--- config.mk ---
export PLATFORM = asap7
export DESIGN_NAME = micro_alpha_veryl_iterative_shifter
export DESIGN_NICKNAME = d
export VERILOG_FILES = /design/src/rtl/micro_alpha_veryl_iterative_shifter.sv
export SDC_FILE = /design/constraint.sdc
export NUM_CORES = 1
export LEC_CHECK = 0
export BUFFER_PORTS_ARGS = -buffer_cell BUFx4_ASAP7_75t_R
export CORE_MARGIN = 1
export CORE_UTILIZATION = 53
export CORNER = BC
export DETAILED_ROUTE_END_ITERATION = 10
export GPL_TIMING_DRIVEN = 0
export PLACE_DENSITY = 0.75
export SYNTH_ARGS = -nofsm -noshare
export SYNTH_HDL_FRONTEND = slang
export SYNTH_SLANG_ARGS = --single-unit
--- constraint.sdc ---
# times in ps, capacitances in fF
create_clock -name clk -period 195 [get_ports clk]
set_input_delay 39 -clock clk [delete_from_list [all_inputs] [get_ports clk]]
set_output_delay 39 -clock clk [all_outputs]
set_load 10 [all_outputs]
--- src/rtl/micro_alpha_veryl_iterative_shifter.sv ---
// Iterative shifter/rotator: STEP bits per cycle, valid/ready on both sides.
// Optional zero flag port enabled by defining MICRO_ALPHA_SHIFTER_ZERO_FLAG_EN.
module micro_alpha_veryl_iterative_shifter #(
  parameter int unsigned WIDTH       = 16,
  parameter int unsigned STEP        = 1,
  parameter int unsigned SHAMT_WIDTH = $clog2(WIDTH)
) (
  input  logic                   clk,
  input  logic                   rst,
  input  logic                   in_valid,
  output logic                   in_ready,
  input  logic [3:0]             operation,
  input  logic [WIDTH-1:0]       in,
  input  logic [SHAMT_WIDTH-1:0] amount,
  input  logic                   cin,
  output logic                   out_valid,
  input  logic                   out_ready,
  output logic [WIDTH-1:0]       out,
  output logic                   cout
`ifdef MICRO_ALPHA_SHIFTER_ZERO_FLAG_EN
  ,
  output logic                   zero
`endif
);

  typedef enum logic [1:0] {S_IDLE, S_BUSY, S_DONE} state_t;
  typedef enum logic [3:0] {
    OP_SLL  = 4'd0,
    OP_SRL  = 4'd1,
    OP_SLA  = 4'd2,
    OP_SRA  = 4'd3,
    OP_ROL  = 4'd4,
    OP_ROR  = 4'd5,
    OP_EXT  = 4'd6,
    OP_SWAP = 4'd7,
    OP_NOP  = 4'd8
  } op_t;

  localparam int unsigned HALF = WIDTH / 2;
  localparam logic [SHAMT_WIDTH-1:0] STEP_W = SHAMT_WIDTH'(STEP);

  state_t                 state_q, state_d;
  logic [3:0]             op_q, op_d;
  logic [WIDTH-1:0]       data_q, data_d;
  logic [SHAMT_WIDTH-1:0] rem_q, rem_d;
  logic                   cin_q, cin_d;
  logic                   carry_q, carry_d;
  logic [WIDTH-1:0]       out_q, out_d;
  logic                   cout_q, cout_d;
`ifdef MICRO_ALPHA_SHIFTER_ZERO_FLAG_EN
  logic                   zero_q, zero_d;
`endif

  logic [SHAMT_WIDTH-1:0] step_amt;
  logic [SHAMT_WIDTH-1:0] rem_next;
  logic [WIDTH-1:0]       shift_data;
  logic                   shift_carry;
  logic [WIDTH-1:0]       imm_data;
  logic                   imm_carry;
  logic                   is_shift;

  // One BUSY cycle: up to STEP single-bit moves, gated by the remaining distance.
  always_comb begin
    step_amt    = (rem_q < STEP_W) ? rem_q : STEP_W;
    rem_next    = rem_q - step_amt;
    shift_data  = data_q;
    shift_carry = carry_q;
    for (int unsigned i = 0; i < STEP; i++) begin
      if (SHAMT_WIDTH'(i) < step_amt) begin
        case (op_q)
          OP_SLL, OP_SLA: begin
            shift_carry = shift_data[WIDTH-1];
            shift_data  = {shift_data[WIDTH-2:0], cin_q};
          end
          OP_SRL: begin
            shift_carry = shift_data[0];
            shift_data  = {cin_q, shift_data[WIDTH-1:1]};
          end
          OP_SRA: begin
            shift_carry = shift_data[0];
            shift_data  = {shift_data[WIDTH-1], shift_data[WIDTH-1:1]};
          end
          OP_ROL: begin
            shift_carry = shift_data[WIDTH-1];
            shift_data  = {shift_data[WIDTH-2:0], shift_data[WIDTH-1]};
          end
          OP_ROR: begin
            shift_carry = shift_data[0];
            shift_data  = {shift_data[0], shift_data[WIDTH-1:1]};
          end
          default: ;
        endcase
      end
    end
  end

  // Results finished on the accept edge; zero-distance shifts fall into the pass-through case.
  always_comb begin
    imm_data  = in;
    imm_carry = 1'b0;
    is_shift  = (operation <= OP_ROR);
    case (operation)
      OP_EXT: begin
        imm_data  = {{HALF{in[HALF-1]}}, in[HALF-1:0]};
        imm_carry = in[HALF-1];
      end
      OP_SWAP: imm_data = {in[HALF-1:0], in[WIDTH-1:HALF]};
      default: ;
    endcase
  end

  always_comb begin
    state_d   = state_q;
    op_d      = op_q;
    data_d    = data_q;
    rem_d     = rem_q;
    cin_d     = cin_q;
    carry_d   = carry_q;
    out_d     = out_q;
    cout_d    = cout_q;
`ifdef MICRO_ALPHA_SHIFTER_ZERO_FLAG_EN
    zero_d    = zero_q;
`endif
    in_ready  = (state_q == S_IDLE);
    out_valid = (state_q == S_DONE);
    case (state_q)
      S_IDLE: begin
        if (in_valid) begin
          op_d    = operation;
          data_d  = in;
          rem_d   = amount;
          cin_d   = cin;
          carry_d = 1'b0;
          if (is_shift && (amount != '0)) begin
            state_d = S_BUSY;
          end else begin
            state_d = S_DONE;
            out_d   = imm_data;
            cout_d  = imm_carry;
`ifdef MICRO_ALPHA_SHIFTER_ZERO_FLAG_EN
            zero_d  = (imm_data == '0);
`endif
          end
        end
      end
      S_BUSY: begin
        data_d  = shift_data;
        carry_d = shift_carry;
        rem_d   = rem_next;
        if (rem_next == '0) begin
          state_d = S_DONE;
          out_d   = shift_data;
          cout_d  = shift_carry;
`ifdef MICRO_ALPHA_SHIFTER_ZERO_FLAG_EN
          zero_d  = (shift_data == '0);
`endif
        end
      end
      S_DONE: begin
        if (out_ready) state_d = S_IDLE;
      end
      default: state_d = S_IDLE;
    endcase
  end

  always_ff @(posedge clk or posedge rst) begin
    if (rst) begin
      state_q <= S_IDLE;
      op_q    <= '0;
      data_q  <= '0;
      rem_q   <= '0;
      cin_q   <= 1'b0;
      carry_q <= 1'b0;
      out_q   <= '0;
      cout_q  <= 1'b0;
`ifdef MICRO_ALPHA_SHIFTER_ZERO_FLAG_EN
      zero_q  <= 1'b0;
`endif
    end else begin
      state_q <= state_d;
      op_q    <= op_d;
      data_q  <= data_d;
      rem_q   <= rem_d;
      cin_q   <= cin_d;
      carry_q <= carry_d;
      out_q   <= out_d;
      cout_q  <= cout_d;
`ifdef MICRO_ALPHA_SHIFTER_ZERO_FLAG_EN
      zero_q  <= zero_d;
`endif
    end
  end

  assign out  = out_q;
  assign cout = cout_q;
`ifdef MICRO_ALPHA_SHIFTER_ZERO_FLAG_EN
  assign zero = zero_q;
`endif

endmodule

* Word-level counts from Yosys, hierarchy flattened
Index checks and enable logic that the tools add are counted.
** Storage, ports and cells
- Logic and storage cells :: 64
- Register bits after elaboration :: 45
- Output and inout bits :: 19
** Operators by class
- Mux-type cells :: 26
- Eq/ne operators :: 13
- Add/sub/neg operators :: 1
- Reductions and logical operators :: 13
- $lt $le $gt $ge :: 3
** Operators by type and width (number)
- $pmux 16 s2 :: 3
- $mux 16 :: 5
- $pmux 16 s5 :: 1
- $eq 4x3->1 const B :: 4
- $eq 4x2->1 const B :: 2
- $logic_not 4->1 :: 2
- $mux 2 :: 4
- $mux 4 :: 2
- $pmux 4 s2 :: 1
- $mux 1 :: 6
- $ne 2x2->1 const B :: 3
- $pmux 1 s2 :: 3
- $pmux 2 s3 :: 1
- $reduce_or 3->1 :: 2
- $eq 4x1->1 const B :: 1
- $le 4x3->1 const B :: 1
- $lt 1x4->1 const A :: 1
- $lt 4x1->1 const B :: 1
- $reduce_and 2->1 :: 2
- $reduce_and 4->1 :: 1
- $reduce_bool 4->1 :: 1
- $sub 4x4->4 :: 1
- $reduce_and 3->1 :: 1
- $eq 2x1->1 const B :: 1
- other kinds (6) :: 6

* Logic depth before layout (Yosys ltp)
Gate-level depths: netlist of run 1.
- Depth in word-level cells :: 6
- Depth in mapped cells :: 7

* Least setup slack after synthesis of run 1
Ideal clock, no wire load.
- Path type :: reg-to-reg
- Start point :: register state_q[0]
- End point :: register out_q[2], in the netlist out[2]
- Cell stages (with the launch flop) :: 7
- Data arrival time :: 174.9 ps
- Path slack :: 5.3 ps
- Data required time :: 180.3 ps
- Period minus slack after synthesis :: 189.7 ps
- Cell sequence :: DFFASRHQNx1 INVx2 AND3x1 OR3x1 BUFx3 BUFx3 OA31x2
** Between the ends
- Word-level cells in the longest chain between the ends :: 3
** RTL lines
- from (decl) :: RTL line 42 : state_t state_q, state_d;
- from (signal assigned) :: RTL line 180 : state_q <= state_d;
- $eq 2x1->1 / $logic_not 2->1 (equally long branches) :: RTL line 126 : case (state_q)
- $ne 2x2->1 (no line) / $reduce_bool 2->1 (equally long branches)
- $reduce_and 4->1 (no line)
- to (signal assigned) :: RTL line 186 : out_q <= out_d;
- to (decl) :: RTL line 48 : logic [WIDTH-1:0] out_q, out_d;
Parallel ways exist; a longest one is shown, timed or not.
A chain may end at the register's enable or synchronous reset.

* Final worst setup path of run 1
- Start point :: register rem_q[1]
- End point :: register out_q[1], in the netlist out[1]
** Between the ends
- Word-level cells in the longest chain between the ends :: 6
** RTL lines
- from (decl) :: RTL line 45 : logic [SHAMT_WIDTH-1:0] rem_q, rem_d;
- from (signal assigned) :: RTL line 183 : rem_q <= rem_d;
- $lt 4x1->1 :: RTL line 64 : step_amt = (rem_q < STEP_W) ? rem_q : STEP_W;
- $mux 4 :: RTL line 64
- $sub 4x4->4 / $lt 1x4->1 (equally long branches) :: RTL line 65, 69
- $logic_not 4->1 / $mux 16 (equally long branches) :: RTL line 150, 69
- $ne 2x2->1 (no line) / $mux 16 (equally long branches)
- $reduce_and 4->1 (no line) / $pmux 16 s2 (equally long branches)
Parallel ways exist; a longest one is shown, timed or not. The select of a mux whose other input is x is not followed.

==> flow_summary.yaml, run 1 <==
finish:
  final_nets: 506
  insertedDiodeCount: 0
  area_growth_pct: 23.3
  fill_cells: 522
  drive_gt1_frac: 0.413
  fin_util: 0.678
critical_path:
  arrival_ps: 220
  path_max_fanout: 7
  critPathRequiredTime_ps: 223
  crit_path_max_incr_delay_ps: 54
  critPathTopFamily: "simple AND/OR/NAND/NOR gates"
  worstPathCellList: "NAND3x1 -> AND3x4 -> OR3x1 -> BUFx6f -> BUFx6f -> NAND2x1 -> OA31x2"
  startpoint_type: "flip-flop"
  worst-path-buf-inv: 2
  cp_common_cell: "BUFx6f"
  critical_path_class: "flip-flop to flip-flop"
  cp_slowest_cell: "DFFASRHQNx1"
  end_kind: "flip-flop"
clock_tree:
  cts_root_buffer: "BUFx2"
  cts.sinks: 45
  h-tree-depth: 2
  cts_buffers: 5
  insertion_delay_ps: 41
  tritoncts: "built"
  path_clk_slew_ps: 30
  clockBufferDepth: 2
global_route:
  grt_start_max_net_pins: 46
  grt_pass1_wl_um: 1680
  grt_usage: 0.0985
  first_global_vias: 3398
  overflow: 0
outcome:
  outcome: "completed"
synthesis:
  synth_top_cell_by_area: "DFFASRHQNx1"
  ys_seq_area_frac: 0.358
  synth-seq-cells: 45
  synth_ff_type: "DFFASRHQNx1"
  yosysMostFrequentCell: "INVx1"
  synthXorXnorAreaFrac: 0
  synthCells: 367
  synthAdderAreaFrac: 0
  async_flop_share: 1.00
  synth_common_cells: "54 x INVx1, 45 x DFFASRHQNx1, 41 x AO21x1"
  synth_compound_area_frac: 0.347
  ys_types: 36
  yosys_warnings: 1
  syn-cell-area_um2: 47.7
  yosys-top-cells-area: "DFFASRHQNx1 36%, OA21x2 7.7%, AO21x1 7.5%, OA31x2 6.0%, AND2x2 5.0%"
  postSynthAreaPerCell_um2: 0.130
  synth-simple-area-share: 0.195
  synth_top_area_frac: 0.358
  synth_comb_area_leader: "compound AO/OA/AOI/OAI gates"
placement:
  numPortBuffers: 47
  dpl.hpwl_um: 825
  place_congestion: 0.589
  place_ws_ps: -10.8
floorplan:
  start_util: 0.550
  pin_count: 48
  die-area_um2: 132
  core-area_um2: 86.8
  rows: 34
  die_width_um: 11.5
  die_h_um: 11.5
route:
  routed_wl_um: 1080
  vias: 3735
  ant_nets: 0
  dr.pass1.iters: 4
  drcViolationCount: 0
  drt-initial-drc-count: 47
  wire_per_inst_um: 1.99
  drt-vias-per-instance: 6.85
timing:
  slew_violations: 0
  tns_ps: 0
  finalWorstSetupSlack_ps: 2.66
  fin_skew_ps: 4.15
  max_slew.worst_pin.slew_ps: 67.1
  hold_viol: 0
  fmax_mhz: 5200
  period_share: 0.986
  holdWs_ps: 12.5
  finalCriticalPeriod_ps: 192
  finalSetupViolations: 0
  slew-limit-headroom: 0.790
power_and_ir_drop:
  p_total_mw: 2.95
  pwr_density_cell_nw_per_um2: 50100
  peakVddDrop_mv: 10.9
  p_leak_nw: 31.6
worst_hold_path:
  min_path_type: "input port to asynchronous set/reset pin"
run:
  max-cap-violations: 0
worst reg2reg max path, stage by stage (launching register included):
cell and delay, ps:
DFFASRHQNx1 54, NAND3x1 15, AND3x4 25, OR3x1 23, BUFx6f 16, BUFx6f 16, NAND2x1 10, OA31x2 22
routing by layer:
| metal | vias to the layer above | share of wire | global-route usage | wire length (um) |
|---|---|---|---|---|
| M3 | 248 | 0.52 | 0.217 | 565 |
| M2 | 2022 | 0.36 | 0.216 | 393 |
| M4 | 30 | 0.091 | 0.0246 | 99 |
| M7 | - | 0 | 0 | 0 |
| M6 | 0 | 0 | 0 | 0 |
| M5 | 0 | 0.021 | 0.0171 | 23 |
| M1 | 1435 | - | - | - |
placed cells by master, fill, tap and decap left out, types with 2 or more instances in the layout:
master	instances
BUFx4f	6
BUFx2	18
AO21x2	4
BUFx6f	7
OA21x2	36
DFFASRHQNx1	45
BUFx4	45
AND5x1	2
OAI22x1	2
AND2x2	27
AO32x1	4
AND4x1	3
OA211x2	15
BUFx3	11
OAI21x1	3
AOI211x1	2
OR2x2	2
NOR2x1	13
AOI22x1	9
NAND2x1	27
TIEHIx1	45
AO21x1	41
OR4x1	9
OA31x2	13
OR3x1	5
NOR2x2	2
OA22x2	3
AND3x1	5
INVx1	54
AOI21x1	7
cell families after synthesis:
family                 after synthesis
AND/OR/NAND/NOR                    100
flip-flops                          45
other                                1
buffers and inverters               80
AO/OA/AOI/OAI                      141
worst paths after layout:
check	from	end	slack (ps)	depth (start not counted)
worst max-delay path	rem_q[1]$_DFFE_PP0P_	out[1]$_DFFE_PP0P_	3	7
worst min-delay path	rst	out[5]$_DFFE_PP0P_	12	2
worst max register to register	rem_q[1]$_DFFE_PP0P_	out[1]$_DFFE_PP0P_	3	7
worst min register to register	out[14]$_DFFE_PP0P_	out[14]$_DFFE_PP0P_	38	1
max in group asynchronous	rst	data_q[15]$_DFFE_PP0P_	126	3
min in group clk	cin	cin_q$_DFFE_PP0P_	15	2
report_power, final:
group,leakage [nW],switching (mW),internal (mW)
clock network,0.413,0.107,0.0645
logic,25.7,1.04,0.930
registers,5.45,0.182,0.621
total,31.6,1.33,1.62
stage by stage:
step | cells | area [um^2]
floorplan | 411 | 49.6
global placement | 526 | 56.4
detailed placement | 526 | 56.4
CTS | 542 | 58.0
global route | 545 | 58.8
finish | 545 | 58.8
cell type report:
cell class	instances	area, um^2	area share
Sequential cell	45	17.1	0.290
Tap cell	68	1.98	0.0337
Buffer	23	2.33	0.0396
Inverter	55	2.42	0.0411
Clock buffer	7	0.612	0.0104
Timing Repair Buffer	60	6.31	0.107
Multi-Input combinational cell	242	26.2	0.444
Tie cell	45	1.97	0.0334
sequential cells by signal, indices dropped and copies added, names as in the netlist:
signal	count
carry_q	1
state_q	2
cin_q	1
data_q	16
op_q	4
rem_q	4
out	16
cout	1
repair_timing:
item	CTS	global route
gates resized for setup	8	6
hold buffers	0	0
setup buffers	8	2
gates cloned	1	1
endpoints found under the setup margin	34	27
pin swaps	5	2
Power figures use the tool's default switching activity.
==> run 2, diff against run 1 <==
ABC_AREA = 1   (was default)
CORE_UTILIZATION = 54   (was 53)
PLACE_DENSITY = 0.76   (was 0.75)
SKIP_LAST_GASP = 1   (was default)
==> flow_summary.yaml, run 2 <==
critical_path:
  rrSetupSlack_ps: 2
  arrival_ps: 220
  path_max_fanout: 8
  reg2reg_depth: 8
  startpoint_type: "flip-flop"
  critPathRequiredTime_ps: 222
  r2r-end: "out[5]$_DFFE_PP0P_"
  critical_path_class: "flip-flop to flip-flop"
  end_kind: "flip-flop"
  r2r-start: "state_q[0]$_DFFE_PP0P_"
synthesis:
  synth_top_area_frac: 0.320
  postSynthAreaPerCell_um2: 0.125
  syn-cell-area_um2: 53.3
  yosysMostFrequentCell: "AOI21x1"
  synth_ff_type: "DFFASRHQNx1"
  synthCells: 427
  async_flop_share: 1.00
  yosys-top-cells-area: "DFFASRHQNx1 32%, AOI21x1 19%, NAND2x1 12%, NOR2x1 8.7%, OAI21x1 5.5%"
  ys_types: 28
  synth-seq-cells: 45
  synth_common_cells: "87 x AOI21x1, 74 x NAND2x1, 54 x INVx1"
  yosys_warnings: 1
  ys_seq_area_frac: 0.320
  synth_top_cell_by_area: "DFFASRHQNx1"
finish:
  area_growth_pct: 22.5
  final_common_cell: "AOI21x1"
  drive_gt1_frac: 0.255
  insertedDiodeCount: 0
  most-common-layout-cells: "87 x AOI21x1, 74 x NAND2x1, 51 x INVx1, 51 x NOR2x1"
  final_nets: 570
floorplan:
  rows: 36
  die-area_um2: 142
  start_util: 0.555
  die_width_um: 11.9
  die_h_um: 11.9
  pin_count: 48
  core-area_um2: 96.1
placement:
  dpl.hpwl_um: 876
  place_congestion: 0.591
  numPortBuffers: 46
power_and_ir_drop:
  p_leak_nw: 34.8
  pwr-share-comb: 0.709
  p_switching_mw: 1.72
  pwr_density_cell_nw_per_um2: 50300
  p_clk_frac: 0.057
  intPower_mw: 1.57
  seqPwrFrac: 0.234
  p_total_mw: 3.28
  peakVddDrop_mv: 18.1
  p_sw_frac: 0.523
global_route:
  grt_usage: 0.102
  first_global_vias: 3718
  grt_start_max_net_pins: 46
  grt_pass1_wl_um: 1810
  overflow: 0
timing:
  hold_viol: 0
  tns_ps: 0
  period_share: 0.988
  slew-limit-headroom: 0.783
  holdWs_ps: 6.73
  finalSetupViolations: 0
  fmax_mhz: 5190
  slew_violations: 0
  fin_skew_ps: 4.87
  rsz0062_at_grt: "yes"
  max_slew.worst_pin.slew_ps: 69.3
  finalCriticalPeriod_ps: 193
run:
  max-cap-violations: 0
route:
  drt-initial-drc-count: 64
  wire_per_inst_um: 1.88
  drcViolationCount: 0
  dr.pass1.iters: 4
  routed_wl_um: 1160
  vias: 4013
  drt-vias-per-instance: 6.55
  ant_nets: 0
clock_tree:
  tritoncts: "built"
  path_clk_slew_ps: 32
  cts.sinks: 45
  insertion_delay_ps: 42
  cts_buffers: 5
  clockBufferDepth: 2
  h-tree-depth: 2
  cts_root_buffer: "BUFx2"
  holdBufCountCts: 0
outcome:
  outcome: "completed"
worst_hold_path:
  min_path_type: "input port to asynchronous set/reset pin"
run 2: worst max path at each step:
stage | startpoint | endpoint | slack [ps] | cells past startpoint
after CTS | state_q[0]$_DFFE_PP0P_ | in_ready | -1 | 3
after global routing | state_q[0]$_DFFE_PP0P_ | out_valid | -1 | 4
after detailed placement | op_q[1]$_DFFE_PP0P_ | data_q[15]$_DFFE_PP0P_ | -16 | 6
after floorplan | rem_q[2]$_DFFE_PP0P_ | data_q[10]$_DFFE_PP0P_ | 3 | 6
final | state_q[0]$_DFFE_PP0P_ | out[5]$_DFFE_PP0P_ | 2 | 8
after global placement | state_q[0]$_DFFE_PP0P_ | out[5]$_DFFE_PP0P_ | -15 | 7
run 2: per-stage QoR:
step / util / setup slack [ps] / instance area (um^2) / std cells
final: 0.680 / 2.32 / 65.3 / 613
after floorplan: - / 2.59 / 55.2 / 471
after global placement: 0.646 / -14.5 / 62.0 / 589
after CTS: 0.664 / -1.11 / 63.8 / 603
after global routing: 0.680 / -1.44 / 65.3 / 613
after detailed placement: 0.646 / -15.6 / 62.0 / 589
run 2: logic make-up (layout without fill, tap and decap cells):
logic type / count (synthesis) / in the layout / synth area share
buffers and inverters: 77 / 147 / 0.0872
other: 1 / 45 / 0.000820
AOI/OAI and AO/OA: 134 / 134 / 0.288
DFF: 45 / 45 / 0.320
and+or+nand+nor: 170 / 170 / 0.304
run 2: metal layers:
metal  vias up  wire (um)  track usage
M1        1539          -            -
M2        2175        417        0.241
M3         257        570        0.205
M4          42        119       0.0250
M5           0         46       0.0259
M6           0          0            0
M7           -          0            0
run 2: power by group through the flow:
stage / logic, mW / registers [mW] / clock network [mW]
global placement: 2.13 / 0.789 / 0
global route: 2.41 / 0.779 / 0.198
finish: 2.33 / 0.768 / 0.187
detailed placement: 2.14 / 0.794 / 0
floorplan: 1.82 / 0.774 / 0
CTS: 2.24 / 0.774 / 0.190
run 2: layout make-up:
cell class | instances | area [um^2]
Sequential cell | 45 | 17.1
Tie cell | 45 | 1.97
Timing Repair Buffer | 63 | 6.69
Clock inverter | 1 | 0.0729
Clock buffer | 6 | 0.598
Fill cell | 527 | 30.7
Inverter | 57 | 2.60
Multi-Input combinational cell | 304 | 31.9
Tap cell | 72 | 2.10
Buffer | 20 | 2.29
run 2: critical path, cell delays in order (launching register included):
cell,delay (ps)
DFFASRHQNx1,49
BUFx3,21
NAND2x1,10
NOR2x1,14
AOI21x1,16
NAND2x2,20
BUFx6f,20
AND2x2,16
AOI21x1,9
run 2: what timing repair did:
item	CTS	global route
gates resized for setup	8	13
pin swaps	4	4
gates cloned	0	3
endpoints found under the setup margin	40	27
setup buffers	7	5
==> run 3, diff against run 2 <==
RECOVER_POWER = 50   (was default)
==> flow_summary.yaml, run 3 (synthesized netlist as in run 2, its figures left out) <==
outcome:
  outcome: "completed"
power_and_ir_drop:
  p_switching_mw: 1.72
  p_sw_frac: 0.523
  p_total_mw: 3.28
  p_leak_nw: 34.3
  pwr_density_cell_nw_per_um2: 50500
  peakVddDrop_mv: 18.1
  p_clk_frac: 0.057
  intPower_mw: 1.56
  pwr-share-comb: 0.709
  seqPwrFrac: 0.234
floorplan:
  core-area_um2: 96.1
  rows: 36
  pin_count: 48
  die_width_um: 11.9
  die-area_um2: 142
  start_util: 0.555
  die_h_um: 11.9
route:
  ant_nets: 0
  dr.pass1.iters: 4
  drt-initial-drc-count: 59
  routed_wl_um: 1160
  drcViolationCount: 0
  drt-vias-per-instance: 6.56
  vias: 4022
  wire_per_inst_um: 1.89
global_route:
  grt_pass1_wl_um: 1810
  first_global_vias: 3718
  grt_start_max_net_pins: 46
  overflow: 0
  grt_usage: 0.102
timing:
  fmax_mhz: 5190
  slew-limit-headroom: 0.769
  max_slew.worst_pin.slew_ps: 73.9
  tns_ps: 0
  fin_skew_ps: 4.93
  period_share: 0.989
  hold_viol: 0
  slew_violations: 0
  finalCriticalPeriod_ps: 193
  finalWorstSetupSlack_ps: 2.14
  finalSetupViolations: 0
  rsz0062_at_grt: "yes"
  holdWs_ps: 3.82
critical_path:
  worstPathCellList: "BUFx3 -> NAND2x1 -> NOR2x1 -> AOI21x1 -> NAND2x2 -> BUFx6f -> AND2x2 -> AOI21x1"
  cp.depth: 8
  cp_slowest_cell: "DFFASRHQNx1"
  crit_path_max_incr_delay_ps: 49
  rrSetupSlack_ps: 2
  startpoint: "state_q[0]$_DFFE_PP0P_"
  critical_path_class: "flip-flop to flip-flop"
  worst-path-buf-inv: 2
  critPathRequiredTime_ps: 222
  cp_common_cell: "AOI21x1"
  arrival_ps: 220
  path_max_fanout: 8
  startpoint_type: "flip-flop"
  r2r-start: "state_q[0]$_DFFE_PP0P_"
  end_kind: "flip-flop"
  reg2reg_depth: 8
  critPathTopFamily: "simple AND/OR/NAND/NOR gates"
placement:
  numPortBuffers: 46
  place_congestion: 0.591
  dpl.hpwl_um: 876
  place_ws_ps: -15.6
  placedInstanceArea_um2: 62.0
worst_hold_path:
  min_path_type: "input port to asynchronous set/reset pin"
finish:
  fill_cells: 532
  final_common_cell: "AOI21x1"
  final_nets: 570
  insertedDiodeCount: 0
  multi_input_area_um2: 31.9
  area_growth_pct: 21.8
  most-common-layout-cells: "87 x AOI21x1, 74 x NAND2x1, 51 x INVx1, 51 x NOR2x1"
  fin_area_um2: 64.9
  drive_gt1_frac: 0.255
  regArea_um2: 17.1
clock_tree:
  cts_root_buffer: "BUFx2"
  clockBufferDepth: 2
  path_clk_slew_ps: 32
  tritoncts: "built"
  h-tree-depth: 2
  cts_buffers: 5
  cts.sinks: 45
  insertion_delay_ps: 42
run:
  max-cap-violations: 0
[run 3: stage by stage]
step                 util  cells
finish              0.676    613
global route        0.676    613
CTS                 0.664    603
detailed placement  0.646    589
global placement    0.646    589
floorplan               -    471
[run 3: worst paths after layout]
check                                      end
max reg2reg                 out[5]$_DFFE_PP0P_
min in group clk             cin_q$_DFFE_PP0P_
max                         out[5]$_DFFE_PP0P_
min reg2reg                carry_q$_DFFE_PP0P_
min                         out[8]$_DFFE_PP0P_
max in group asynchronous  op_q[0]$_DFFE_PP0P_
[run 3: metal layers]
layer  routed length, um  track usage
M7                     0            0
M6                     0            0
M5                    44       0.0259
M4                   115       0.0250
M3                   577        0.205
M2                   418        0.241
[run 3: area by class of cell]
class,instances,share of cell area
clock buffers,6,0.00921
multi-input cells,304,0.492
tie cells,45,0.0303
well taps,72,0.0323
plain buffers,20,0.0353
inverters,57,0.0400
flip-flops and latches,45,0.263
repair buffers,63,0.0972
clock inverters,1,0.00112
[run 3: timing repair]
action / in CTS / in global routing
pin swaps: 4 / 4
hold endpoints to repair: 0 / 0
setup buffers: 7 / 5
gates resized for setup: 8 / 13
gates cloned: 0 / 3
setup endpoints to repair: 40 / 27
hold buffers: 0 / 0
[run 3: power groups by stage]
stage	clock network, mW	registers, mW	logic (mW)
global route	0.198	0.779	2.41
CTS	0.190	0.774	2.24
global placement	0	0.789	2.13
detailed placement	0	0.794	2.14
finish	0.187	0.768	2.32
floorplan	0	0.774	1.82
